<file path="config.mk">
export PLATFORM = ihp-sg13g2
export DESIGN_NAME = spi_eeprom_sequencer
export DESIGN_NICKNAME = d
export VERILOG_FILES = /design/src/rtl/spi_eeprom_sequencer.sv
export SDC_FILE = /design/constraint.sdc
export NUM_CORES = 1
export LEC_CHECK = 0
export ABC_AREA = 1
export BUFFER_PORTS_ARGS = -buffer_cell sg13g2_buf_1
export CAP_MARGIN = 40
export CORE_ASPECT_RATIO = 0.5
export CORE_MARGIN = 25
export CORE_UTILIZATION = 55
export CTS_CLUSTER_SIZE = 5
export DETAILED_ROUTE_END_ITERATION = 10
export PLACE_DENSITY = 0.95
export SETUP_SLACK_MARGIN = 0.5
export SYNTH_ARGS = -nofsm -noshare
export SYNTH_HDL_FRONTEND = slang
export SYNTH_SLANG_ARGS = --single-unit
export TNS_END_PERCENT = 50
</file>
<file path="constraint.sdc">
create_clock -name clk -period 3.4 [get_ports clk]
set_input_delay 0.34 -clock clk [delete_from_list [all_inputs] [get_ports clk]]
set_output_delay 0.34 -clock clk [all_outputs]
set_load 0.05 [all_outputs]
</file>
<file path="src/rtl/spi_eeprom_sequencer.sv">
// Sequences byte reads/writes to an SPI EEPROM through a Wishbone-attached SPI controller.
// Each controller access is issued, held until acked, then followed by at least one idle cycle.
module spi_eeprom_sequencer #(
  parameter logic [31:0] BAUD_CFG = 32'h0000_0019,
  parameter logic [15:0] POLL_MAX = 16'd1000
) (
  input  logic        clk,
  input  logic        rst,
  input  logic        req_valid,
  output logic        req_ready,
  input  logic        req_we,
  input  logic [7:0]  req_addr,
  input  logic [7:0]  req_wdata,
  output logic        rsp_valid,
  output logic [7:0]  rsp_rdata,
  output logic        rsp_err,
  output logic [31:0] wb_addr,
  output logic [31:0] wb_dout,
  output logic        wb_we,
  output logic        wb_stb,
  output logic        wb_cyc,
  input  logic [31:0] wb_din,
  input  logic        wb_ack
);

  typedef enum logic [3:0] {
    StInit, StIdle, StWren, StWInstr, StWAddr, StWData, StSInstr, StSRecv, StSPoll,
    StRInstr, StRAddr, StRRecv, StRPoll, StDone
  } state_e;

  state_e      state_q, next_st;
  logic        wait_q;
  logic [7:0]  addr_q, wdata_q;
  logic [15:0] cnt_q, cnt_inc;
  logic [7:0]  bus_addr_q;
  logic [31:0] bus_dout_q;
  logic        bus_we_q, bus_cyc_q;
  logic        req_ready_q, rsp_valid_q, rsp_err_q;
  logic [7:0]  rsp_rdata_q;
  logic        cmd_we;
  logic [7:0]  cmd_addr;
  logic [31:0] cmd_data;
  logic        poll_st;
  logic        unused_din;

  // Access descriptor and successor for every non-poll bus state.
  always_comb begin
    cmd_we   = 1'b1;
    cmd_addr = 8'h10;
    cmd_data = '0;
    next_st  = state_q;
    case (state_q)
      StInit:   begin cmd_addr = 8'h20; cmd_data = BAUD_CFG; next_st = StIdle; end
      StWren:   begin cmd_data = 32'h306; next_st = StWInstr; end
      StWInstr: begin cmd_data = 32'h102; next_st = StWAddr; end
      StWAddr:  begin cmd_data = {24'h0, addr_q}; next_st = StWData; end
      StWData:  begin cmd_data = {21'h0, 3'b010, wdata_q}; next_st = StSInstr; end
      StSInstr: begin cmd_data = 32'h105; next_st = StSRecv; end
      StSRecv:  begin cmd_data = 32'h600; next_st = StSPoll; end
      StRInstr: begin cmd_data = 32'h103; next_st = StRAddr; end
      StRAddr:  begin cmd_data = {24'h0, addr_q}; next_st = StRRecv; end
      StRRecv:  begin cmd_data = 32'h600; next_st = StRPoll; end
      StSPoll, StRPoll: cmd_we = 1'b0;
      default: ;
    endcase
  end

  assign cnt_inc    = cnt_q + 16'd1;
  assign poll_st    = (state_q == StSPoll) || (state_q == StRPoll);
  assign unused_din = ^wb_din[31:9];

  always_ff @(posedge clk or negedge rst) begin
    if (!rst) begin
      state_q     <= StInit;
      wait_q      <= 1'b0;
      addr_q      <= '0;
      wdata_q     <= '0;
      cnt_q       <= '0;
      bus_addr_q  <= '0;
      bus_dout_q  <= '0;
      bus_we_q    <= 1'b0;
      bus_cyc_q   <= 1'b0;
      req_ready_q <= 1'b0;
      rsp_valid_q <= 1'b0;
      rsp_err_q   <= 1'b0;
      rsp_rdata_q <= '0;
    end else begin
      case (state_q)
        StIdle: begin
          if (req_valid && req_ready_q) begin
            addr_q      <= req_addr;
            wdata_q     <= req_wdata;
            req_ready_q <= 1'b0;
            state_q     <= req_we ? StWren : StRInstr;
          end
        end
        StDone: begin
          rsp_valid_q <= 1'b0;
          req_ready_q <= 1'b1;
          state_q     <= StIdle;
        end
        default: begin
          if (!wait_q) begin
            bus_cyc_q  <= 1'b1;
            bus_we_q   <= cmd_we;
            bus_addr_q <= cmd_addr;
            bus_dout_q <= cmd_data;
            wait_q     <= 1'b1;
          end else if (wb_ack) begin
            bus_cyc_q <= 1'b0;
            bus_we_q  <= 1'b0;
            wait_q    <= 1'b0;
            if (poll_st) begin
              cnt_q <= cnt_inc;
              if (wb_din[8]) begin
                // A set WIP bit on a status answer restarts the whole status poll.
                if (state_q == StSPoll && wb_din[0]) begin
                  state_q <= StSInstr;
                end else begin
                  state_q     <= StDone;
                  rsp_valid_q <= 1'b1;
                  rsp_err_q   <= 1'b0;
                  rsp_rdata_q <= (state_q == StRPoll) ? wb_din[7:0] : 8'h00;
                end
              end else if (cnt_inc >= POLL_MAX) begin
                state_q     <= StDone;
                rsp_valid_q <= 1'b1;
                rsp_err_q   <= 1'b1;
                rsp_rdata_q <= 8'h00;
              end
            end else begin
              state_q <= next_st;
              if (next_st == StSPoll || next_st == StRPoll) cnt_q <= '0;
              if (next_st == StIdle) req_ready_q <= 1'b1;
            end
          end
        end
      endcase
    end
  end

  assign req_ready = req_ready_q;
  assign rsp_valid = rsp_valid_q;
  assign rsp_err   = rsp_err_q;
  assign rsp_rdata = rsp_rdata_q;
  assign wb_addr   = {24'h0, bus_addr_q};
  assign wb_dout   = bus_dout_q;
  assign wb_we     = bus_we_q;
  assign wb_cyc    = bus_cyc_q;
  assign wb_stb    = bus_cyc_q;

endmodule

</file>
[After elaboration in Yosys (flattened, before gate mapping)]
Cells that the tools add are included.
Storage, ports and cells
  bits in registers: 90
  input bits: 53
  output and inout port bits: 78
  logic and storage cells: 105
Cells by class
  $add $sub $neg: 1
  $lt $le $gt $ge: 1
  equal/unequal tests: 22
  muxes and demuxes: 39
  bitwise operators: 3
  reductions and logical operators: 26
Operators with widths (count)
  one-hot mux 11 bit (8 select lines): 1
  one-hot mux 4 bit (10 select lines): 1
  equality test 4 bit (second input constant): 8
  two-way mux 16 bit: 2
  two-way mux 4 bit: 8
  two-way mux 8 bit: 4
  two-way mux 1 bit: 19
  adder 16 x 1 -> 16 bit (second input constant): 1
  equality test 4 x 3 -> 1 bit (second input constant): 4
  greater-or-equal comparator 16 x 10 -> 1 bit (second input constant): 1
  AND reduction 6 bit: 2
  nonzero test 3 bit: 4
  nonzero test 2 bit: 5
  equality test 4 x 1 -> 1 bit (second input constant): 2
  equality test 4 x 2 -> 1 bit (second input constant): 2
  one-hot mux 4 bit (2 select lines): 1
  AND reduction 4 bit: 2
  OR reduction 2 bit: 4
  two-way mux 6 bit: 1
  != test 2 bit (second input constant): 3
  AND reduction 2 bit: 3
  != test 5 x 2 -> 1 bit (second input constant): 1
  AND reduction 5 bit: 1
  zero test 4 bit: 1
  other kinds (6): 11

[Depth between registers and ports, before layout]
Gate-level depths: netlist of run 1.
  depth in word-level cells: 8
  gate-level depth with buffers: 15
  mapped depth without buffers: 15

[Worst setup path before layout of run 1]
Ideal clock, no wire load.
  path kind: register to register
  start point: register cnt_q[1]
  end point: register rsp_rdata_q[0], in the netlist rsp_rdata[0]
  setup time: 0.127 ns
  data arrival time: 1.599 ns
  data required time: 3.273 ns
  slack: 1.674 ns
  cell stages (with the launch flop): 14
  buffers on the path: 1
  period minus slack after synthesis: 1.726 ns
  path through: dfrbpq_1 -> nand2_2 -> nor3_2 -> nand4_1 -> nor3_2 -> nand4_1 -> nor3_2 -> nand3_1 -> nand2_2 -> nor2_2 -> nand2_2 -> nand2_2 -> buf_8 -> o21ai_1
Between the ends
  word-level cells in the longest chain between the ends: 4
Ends and longest elaborated chain
  start: declaration: line 34  | logic [15:0] cnt_q, cnt_inc;
  start signal: assignment: line 114  | cnt_q <= cnt_inc;
  adder 16 x 1 -> 16 bit: line 68  | assign cnt_inc = cnt_q + 16'd1;
  greater-or-equal comparator 16 x 10 -> 1 bit: line 125  | end else if (cnt_inc >= POLL_MAX) begin
  nonzero test 2 bit (no line)
  AND reduction 6 bit (no line)
  end signal: assignment: line 123  | rsp_rdata_q <= (state_q == StRPoll) ? wb_din[7:0] : 8'h00;
  end: declaration: line 39  | logic [7:0] rsp_rdata_q;
No other way between the ends.
A chain may end at the register's enable or synchronous reset.

[Worst setup path after layout of run 1]
  start point: register cnt_q[1]
  end point: register rsp_rdata_q[2], in the netlist rsp_rdata[2]
The elaborated chain is that of the path after synthesis.

==> run summary, run 1 <==
Timing would allow up to 421 MHz. The synthesized netlist devotes 19.0% of its cell area to simple gates. The later-pin clock latency in the skew report was 0.29 ns; the count of inserted tapcells was 0. The number of buffers added for setup after CTS was 0. The dominant cell type by area after synthesis was sg13g2_dfrbpq_1. The clock passes through at most 2 buffers.

The width of the die was 196 microns. The worst setup path is captured at a flip-flop. Sorting the synthesized cells by area gives the leading types as sg13g2_dfrbpq_1 (53%), sg13g2_buf_1 (7.2%), sg13g2_nand2_1 (5.8%). Floorplan core area: 9900 sq um. The power per unit of standard cell area works out to 466 nW/um^2.

Counting I/O delays and the setup requirement, the final critical path takes 2.37 ns. The final reports fail on max-fanout violations. Number of cells traversed by the worst hold path: 3. For the worst setup path, the data required time is 3.55 ns.

After the first detailed-routing iteration, the DRC count stood at 165. On the final layout, the worst clock skew is 0.00602 ns. In the final routing, the length of wire on Metal2 measures 6.74 mm.

The worst pin sits at a relative slew slack of 81.4%. The logs give 699 microns for the sum of Metal4 wire segment lengths after detailed routing and 2826 for the via total after detailed routing. The path type of the worst min-delay path is input port to flip-flop. The register clock-pin slew on the reported worst setup and hold paths is 0.03 ns. The run finished, with violations left.

The dominant combinational cell family by area after synthesis is simple AND/OR/NAND/NOR gates. The first-pass GRT wire length was 20.1 mm. The run gives 0 as the residual overflow from global routing. Critical setup path kind: flip-flop to flip-flop.

In the synthesized netlist the dominant register cell turns out to be sg13g2_dfrbpq_1. The number of global-route vias before repair is 2771. The routed design uses 5.76 mm of Metal3 wire.

Entering global routing, the biggest net connects 17 pins. The final routed DRC violation total was 0. The mean post-synth cell area works out to 15.4 sq um. The run gives 0 ns as the post-route setup TNS.

The synthesized design contains 63 register bits. The setup violation total in the final timing report was 0; the leakage power was 238 nW. Across every metal layer, demand over resource in global routing totals 7.32%. The routed design has 13.2 mm of wire. The portion of synthesized area spent on multiplexers is 4.95%.

The count of cells along the worst register-to-register path was 14. For the number of max-fanout violations in the final report, the log shows 1. Summing the areas of all compound-gate instances in the mapped netlist gives 10.6% of the synthesized area. For this configuration, the core starts out at a cell density of 59.3%.

Critical path startpoint category: a flip-flop. Total count of hold-check failures in the final report: 0. Setup repair after global routing left no endpoint under its margin. The tools report the root buffer cell as sg13g2_buf_8.

Cells with a size suffix above 1 make up 6.01% of the layout. Summed over its instances, the top area cell type makes up 52.6% of the synthesized netlist area. Synthesis warning total: 1. The count of pins over their slew limit came out at 0.

Across the VDD grid, the largest voltage drop is 19000 uV. For this run, the share of the core covered by cells in the final layout is 71.7%. Detailed placement ended at an HPWL of 9.69 mm. Dividing the detail-routed wire length by the instance count gives 28.3 microns. Layout overhead on the synthesized area: 20.9%. The die area is 24100 sq um. During placement, the flow inserted port buffers numbering 56. For the max-capacitance violation count, the log shows 0. The clock sink count was 63.

Distinct cell type count of the synthesized netlist: 24. The final critical path takes up 69.8% of the cycle. In this run, post-CTS repair resized a total of 0 instances. For this run, the number of standard cells in the final layout without fillers is 466.

The mapped cell area came out at 5870 sq um. At the end of routability-driven placement, the weighted congestion stood at 0.594. Measured along the y axis, the die boundary spans 123 microns. In the synthesized netlist, the number of instances is 381.

Once layout is done, the placed cells without fillers occupy 7090 sq um. Fill cells in the final layout number 377. The tools report the initial antenna violation count as 0. The boundary pin count was 131.

The detailed-route vias per instance works out to 6.06. The net count of the finished layout is 520. The number of hold buffers added after CTS was 0. The H-tree was split into 4 levels. The data arrival time at the worst-slack endpoint is 2.53 ns. The total power consumption of the routed design is 3.31 mW. The pre-antenna-repair detailed-routing pass consisted of 4 iterations. Summing the sequential cell areas from Yosys gives 52.6% of the chip area. TritonCTS built the clock tree. The transition time at the pin with the least slew margin is 0.466 ns, and the xor/xnor share of the synthesized area is 1.73%. The initialized floorplan defines 18 standard-cell rows. The highest net fanout along the worst path was 8; the cell area after placement was 6340 sq um. The count of nets left with antenna violations once routing finished came out at 0. The number of instances in the placed design was 448; the number of diodes was 0. Clock tree synthesis inserted a total of 17 buffers.
state kept, by name, summed over array words and instances, names as in the netlist, 2 cells and up:
name / cells
bus_addr_q: 2
rsp_rdata: 8
wb_dout: 11
state_q: 4
addr_q: 8
wdata_q: 8
cnt_q: 16
synthesized netlist by cell type, types with 2 or more instances:
cell,n
sg13g2_nor2_1,37
sg13g2_buf_1,58
sg13g2_nand2b_1,13
sg13g2_inv_1,36
sg13g2_nor3_1,3
sg13g2_mux2_1,16
sg13g2_o21ai_1,30
sg13g2_a221oi_1,2
sg13g2_nand2_2,5
sg13g2_nand4_1,9
sg13g2_nor3_2,3
sg13g2_xnor2_1,6
sg13g2_nor2_2,2
sg13g2_a21o_1,2
sg13g2_a22oi_1,12
sg13g2_nand2_1,47
sg13g2_dfrbpq_1,63
sg13g2_a21oi_1,18
sg13g2_nand3_1,14
kinds of logic after synthesis:
group / count (synthesis)
compound gates: 64
xor+xnor: 7
buf+inv: 96
flops: 63
mux: 16
other cells: 1
simple gates: 134
cells in the final DEF (no fill, tap or decap), types with 2 or more instances in the layout:
cell type         n
sg13g2_a21oi_1   18
sg13g2_inv_1     37
sg13g2_nand2_1   47
sg13g2_nor3_1     3
sg13g2_a21o_1     2
sg13g2_nor2_2     2
sg13g2_buf_16    16
sg13g2_nor3_2     3
sg13g2_nand4_1    9
sg13g2_nand3_1   14
sg13g2_dfrbpq_1  63
sg13g2_mux2_1    16
sg13g2_nor2_1    37
sg13g2_a22oi_1   12
sg13g2_nand2_2    5
sg13g2_buf_1     76
sg13g2_xnor2_1    6
sg13g2_o21ai_1   30
sg13g2_a221oi_1   2
sg13g2_tielo     51
sg13g2_nand2b_1  13
per-stage QoR:
| stage | setup WS, ns | hold WS [ns] |
|---|---|---|
| finish | 1.03 | 0.219 |
| floorplan | 1.67 | 0.268 |
| global route | 0.818 | 0.217 |
| detailed placement | 1.18 | 0.281 |
| CTS | 1.07 | 0.209 |
| global placement | 1.29 | 0.276 |
final cells by class:
class	instances	area (sq um)	share of cell area (%)
clock buffer	17	749	10.6
clock inverter	1	5.44	0.0767
inverter	37	203	2.87
multi-input combinational	221	2130	30.0
sequential	63	3090	43.5
tie	51	370	5.22
timing repair buffer	76	552	7.78
critical path, cell delays in order (launching register included):
cell and delay (ns):
sg13g2_dfrbpq_1 0.20, sg13g2_nand2_2 0.09, sg13g2_nor3_2 0.15, sg13g2_nand4_1 0.27, sg13g2_nor3_2 0.24, sg13g2_nand4_1 0.25, sg13g2_nor3_2 0.20, sg13g2_xnor2_1 0.15
sg13g2_nor2_2 0.09, sg13g2_nand2_2 0.07, sg13g2_nand2_2 0.07, sg13g2_buf_1 0.14, sg13g2_buf_1 0.18, sg13g2_nand2_1 0.07, sg13g2_o21ai_1 0.05
path summary, 6_finish.rpt:
path                           endpoint  slack, ns         start
max                        rsp_rdata[2]       1.03      cnt_q[1]
min                        rsp_rdata[6]       0.22     wb_din[6]
max reg2reg                rsp_rdata[2]       1.03      cnt_q[1]
min reg2reg                rsp_rdata[6]       0.29  rsp_rdata[6]
max in group asynchronous     cnt_q[10]       2.31           rst
min in group asynchronous     addr_q[4]       0.36           rst
report_power, final:
group	internal, mW	switching [mW]	total, mW
sequential	1.38	0.111	1.49
combinational	0.246	0.603	0.849
clock	0.703	0.264	0.967
total	2.33	0.977	3.31
per-layer routing:
metal	GRT usage, %	share of wire [%]
Metal5	0	0
Metal3	11.3	44
Metal2	18.6	51
Metal4	0.126	5.3
Power figures use the tool's default switching activity.
==> run 2, diff against run 1 <==
ABC_AREA = 0   (was 1)
CORE_UTILIZATION = 47   (was 55)
PLACE_DENSITY = 0.9   (was 0.95)
clock period = 2.1 ns   (was 3.4 ns; I/O delays follow)
==> run 2 against run 1 <==
  * Clock-buffer cell count unchanged
  * Wire length down 0.15%
  * The run still ends with max-fanout violations unresolved
  * Sequential power up 55%
  * First-iteration DRC count up 43%
  * Fmax up 61%
  * Core utilization down 14 points
  * Die area up 16%
  * Final area up 5.2%
  * Critical path type unchanged
  * Setup slack worse by 0.40 ns
==> run summary, run 2 <==
The run gives 20.3 mm (+1.0%) as the first-pass GRT wire length. The number of diodes is 0 (unchanged). The path type of the worst min-delay path is input port to flip-flop.

The switching component of the power was 1.60 mW (+64%). The total half-perimeter wirelength after legalization and detailed placement was 10.3 mm (+6.2%); the mux share of post-synthesis cell area was 8.19% (+3.2 points). For the distinct cell type count of the synthesized netlist, the log shows 31 (+29%). For the final core utilization, the log shows 58.1% (-14 points). The tools report the root buffer cell as sg13g2_buf_8. The number of global-route vias before repair came out at 2906 (+4.9%). The fraction of synthesized cell area taken by the top area cell type was 49.7% (-2.9 points); the count of inserted tapcells was 0 (unchanged).

The count of antenna-violating nets left after detailed routing is 0 (unchanged), and the power per unit of standard cell area is 719 nW/um^2 (+54%). The run gives 0 (unchanged) as the setup violation total in the final timing report. The leakage power was 395 nW (+66%); the global placer's final weighted congestion was 0.601 (+1.2%). The pin count of the biggest net entering global routing was 17 (unchanged); the synthesized-area fraction occupied by ao, oa, aoi and oai cells was 14.3% (+3.7 points). The register clock-pin slew on the reported worst setup and hold paths was 0.03 ns (about the same); the area share of and/or/nand/nor cells after synthesis was 17.6% (-1.4 points). In the synthesized netlist, the cells that appear most often are sg13g2_dfrbpq_1 (63), sg13g2_buf_1 (57), sg13g2_o21ai_1 (48). Starting density of the core: 48.3% (-11 points). The share of synthesized area occupied by flip-flops and latches came out at 49.7% (-2.9 points). The top cell types in the final layout, fill and taps aside, are sg13g2_buf_1 (91), sg13g2_dfrbpq_1 (63), sg13g2_tielo (51).

By area the synthesized netlist is led by sg13g2_dfrbpq_1 (50%), sg13g2_mux2_1 (8.2%), sg13g2_o21ai_1 (7.0%). The run gives 28.0% (+2.3 points) as the part of the power in combinational logic. The total length of routed wires was 13.2 mm (-0.15%). The average detailed-routed wire length per instance is 27.4 microns (-3.3%).

Walking the worst path, the cells encountered are buf_1 > nor2b_2 > or2_1 > nand2b_1 > and2_1 > buf_1 > nand2b_1 > nand2b_1. The run gives 0 (unchanged) as the final routed DRC violation total. The delay of the slowest critical-path stage works out to 0.23 ns (-0.04 ns). For the count of pins over their slew limit, the log shows 0 (unchanged).

The tools report the boundary pin count as 131 (unchanged). The dominant combinational cell family by area after synthesis was simple AND/OR/NAND/NOR gates. The synthesis warning total is 1 (unchanged).

Most common library cell in the layout ignoring fill and taps: sg13g2_buf_1. The worst reg-to-reg setup slack is 0.63 ns (-0.40 ns). The share of final-layout standard cells stronger than drive strength 1 is 5.82% (-0.19 points), and the instance count of the mapped netlist is 390 (+2.4%).

The mean post-synth cell area was 15.9 sq um (+3.3%); the number of clock buffers inserted by TritonCTS was 17 (unchanged). The transition time at the pin with the least slew margin was 0.311 ns (-0.155 ns). The most used flip-flop cell after synthesis is sg13g2_dfrbpq_1. The width of the die was 213 microns (+8.4%); the via total after detailed routing was 2886 (+2.1%). sg13g2_dfrbpq_1 takes more of the synthesized area than any other cell.

Broken down by cell family, the worst path's largest delay share belongs to simple AND/OR/NAND/NOR gates. The tools report the length of the first detailed-routing pass in iterations as 4 (unchanged). Worst hold-check slack: 0.0941 ns (-0.125 ns). The slowest stage of the critical path belongs to the cell sg13g2_dfrbpq_1.

The y dimension of the die was 131 microns (+6.7%); the deepest level of the CTS H-tree was 4 (unchanged). The register with the most flip-flops was cnt_q. For the floorplan row count, the log shows 21 (+3).

The mapped cell area was 6210 sq um (+5.8%). The highest net fanout along the worst path works out to 8 (unchanged). The final period demand of the worst path was 1.47 ns (-0.901 ns); the floorplan core area was 12800 sq um (+30%).

The setup path with the least slack is of type flip-flop to flip-flop. The post-route setup TNS is 0 ns (unchanged), and the initial DRC count is 236 (+43%). The worst setup path is captured at a flip-flop. Internal power contribution: 3.76 mW (+61%). The highest achievable clock rate is 679 MHz (+61%), and the clock sink count is 63 (unchanged). The data arrival time at the worst-slack endpoint is 1.64 ns (-0.89 ns), and the remaining max-slew budget at the tightest pin is 87.6% (+6.2 points). The final net count is 535 (+2.9%), and the switching power share of the total is 29.9% (+0.35 points).

The tools report the residual overflow from global routing as 0 (unchanged). The total count of hold-check failures in the final report is 0 (unchanged). The flow ran to the end, but the final reports show violations. TritonCTS built the clock tree. The logs give 6.34% (-0.97 points) for the total global-route track usage and 5.36 mW (+62%) for the total power consumption of the routed design. The worst voltage drop across the vdd grid is 6880 uV (-64%). The checks that failed: max-fanout violations.

The relative contribution of the clock network to total power was 28.8% (-0.4 points). The number of flip-flops in the largest register is 16 (unchanged), and the number of max-fanout violations in the final report is 1 (unchanged). By instance count, the cell type seen most on the critical path is sg13g2_nand2b_1. Port buffer count: 56 (unchanged). The power share of the sequential group was 43.1% (-2.0 points). Relative to the synthesized area, the layout overhead comes to 20.2%. Setup repair after global routing could not meet its margin everywhere. The hold buffer count at CTS was 0 (unchanged); the max-capacitance violation count was 0 (unchanged). The xor/xnor share of the synthesized area is 0% (-1.7 points), and the later-pin clock latency in the skew report is 0.29 ns (about the same). The total buffers and inverters traversed by the critical path was 2 (unchanged); the maximum root-to-sink buffer count was 2 (unchanged). For the die area, the log shows 27900 sq um (+16%).

Initial antenna violation count: 0 (unchanged). The share of the clock period used by the worst path after layout was 70.2% (+0.34 points); the required time at the worst-slack endpoint was 2.27 ns (-1.28 ns). Yosys instantiated no cell more often than sg13g2_dfrbpq_1.

Critical path startpoint category: a flip-flop. The detailed-route vias per instance is 6.00 (-1.1%), and the synthesized flop and latch total is 63 (unchanged). The run gives 0.00457 ns (-0.00145 ns) as the post-route clock skew.
-- run 2: logic make-up after synthesis --
group | count (synthesis)
AOI/OAI and AO/OA | 93
buffers and inverters | 83
DFF | 63
muxes | 28
other | 1
and+or+nand+nor | 122
-- run 2: area by class of cell --
type	instances	area, sq um
sequential	63	3090
fill	621	5380
inverter	13	70.8
multi-input combinational	243	2490
clock buffer	17	749
tie	51	370
timing repair buffer	93	684
clock inverter	1	5.44
-- run 2: final timing paths --
path,depth (start not counted),startpoint,to
min in group asynchronous,1,rst,rsp_rdata[4]
worst min register to register,2,wb_dout[9],wb_dout[9]
max in group asynchronous,3,rst,addr_q[4]
worst max-delay path,8,state_q[3],bus_addr_q[4]
worst max register to register,8,state_q[3],bus_addr_q[4]
worst min-delay path,3,req_wdata[1],wdata_q[1]
-- run 2: per-stage QoR --
stage	setup WS [ns]	area (sq um)	instances
after floorplan	0.864	6570	440
after global placement	0.614	6640	456
after detailed placement	0.590	6640	456
after CTS	0.569	7400	474
after global routing	0.490	7460	481
final	0.626	7460	481
-- run 2: tightest hold or removal path: stages --
cell,delay (ns)
sg13g2_buf_1,0.05
sg13g2_nand2_1,0.03
sg13g2_o21ai_1,0.05
-- run 2: power by group through the flow --
stage	Sequential, mW	Clock, mW	Combinational (mW)
2_1_floorplan	2.53	0	0.936
3_3_place_gp	2.31	0	1.42
3_5_place_dp	2.32	0	1.45
4_1_cts	2.31	1.57	1.48
5_1_grt	2.35	1.61	1.63
6_report	2.31	1.54	1.50
-- run 2: repair_timing --
item / in CTS / in global routing
setup buffers: 0 / 7
endpoints found under the setup margin: 0 / 24
resized for setup: 0 / 2
-- run 2: metal layers --
| layer | global-route usage (%) | wire (microns) |
|---|---|---|
| Metal2 | 15.9 | 6850 |
| Metal3 | 10.0 | 5700 |
| Metal4 | 0.0943 | 623 |
| Metal5 | 0 | 0 |
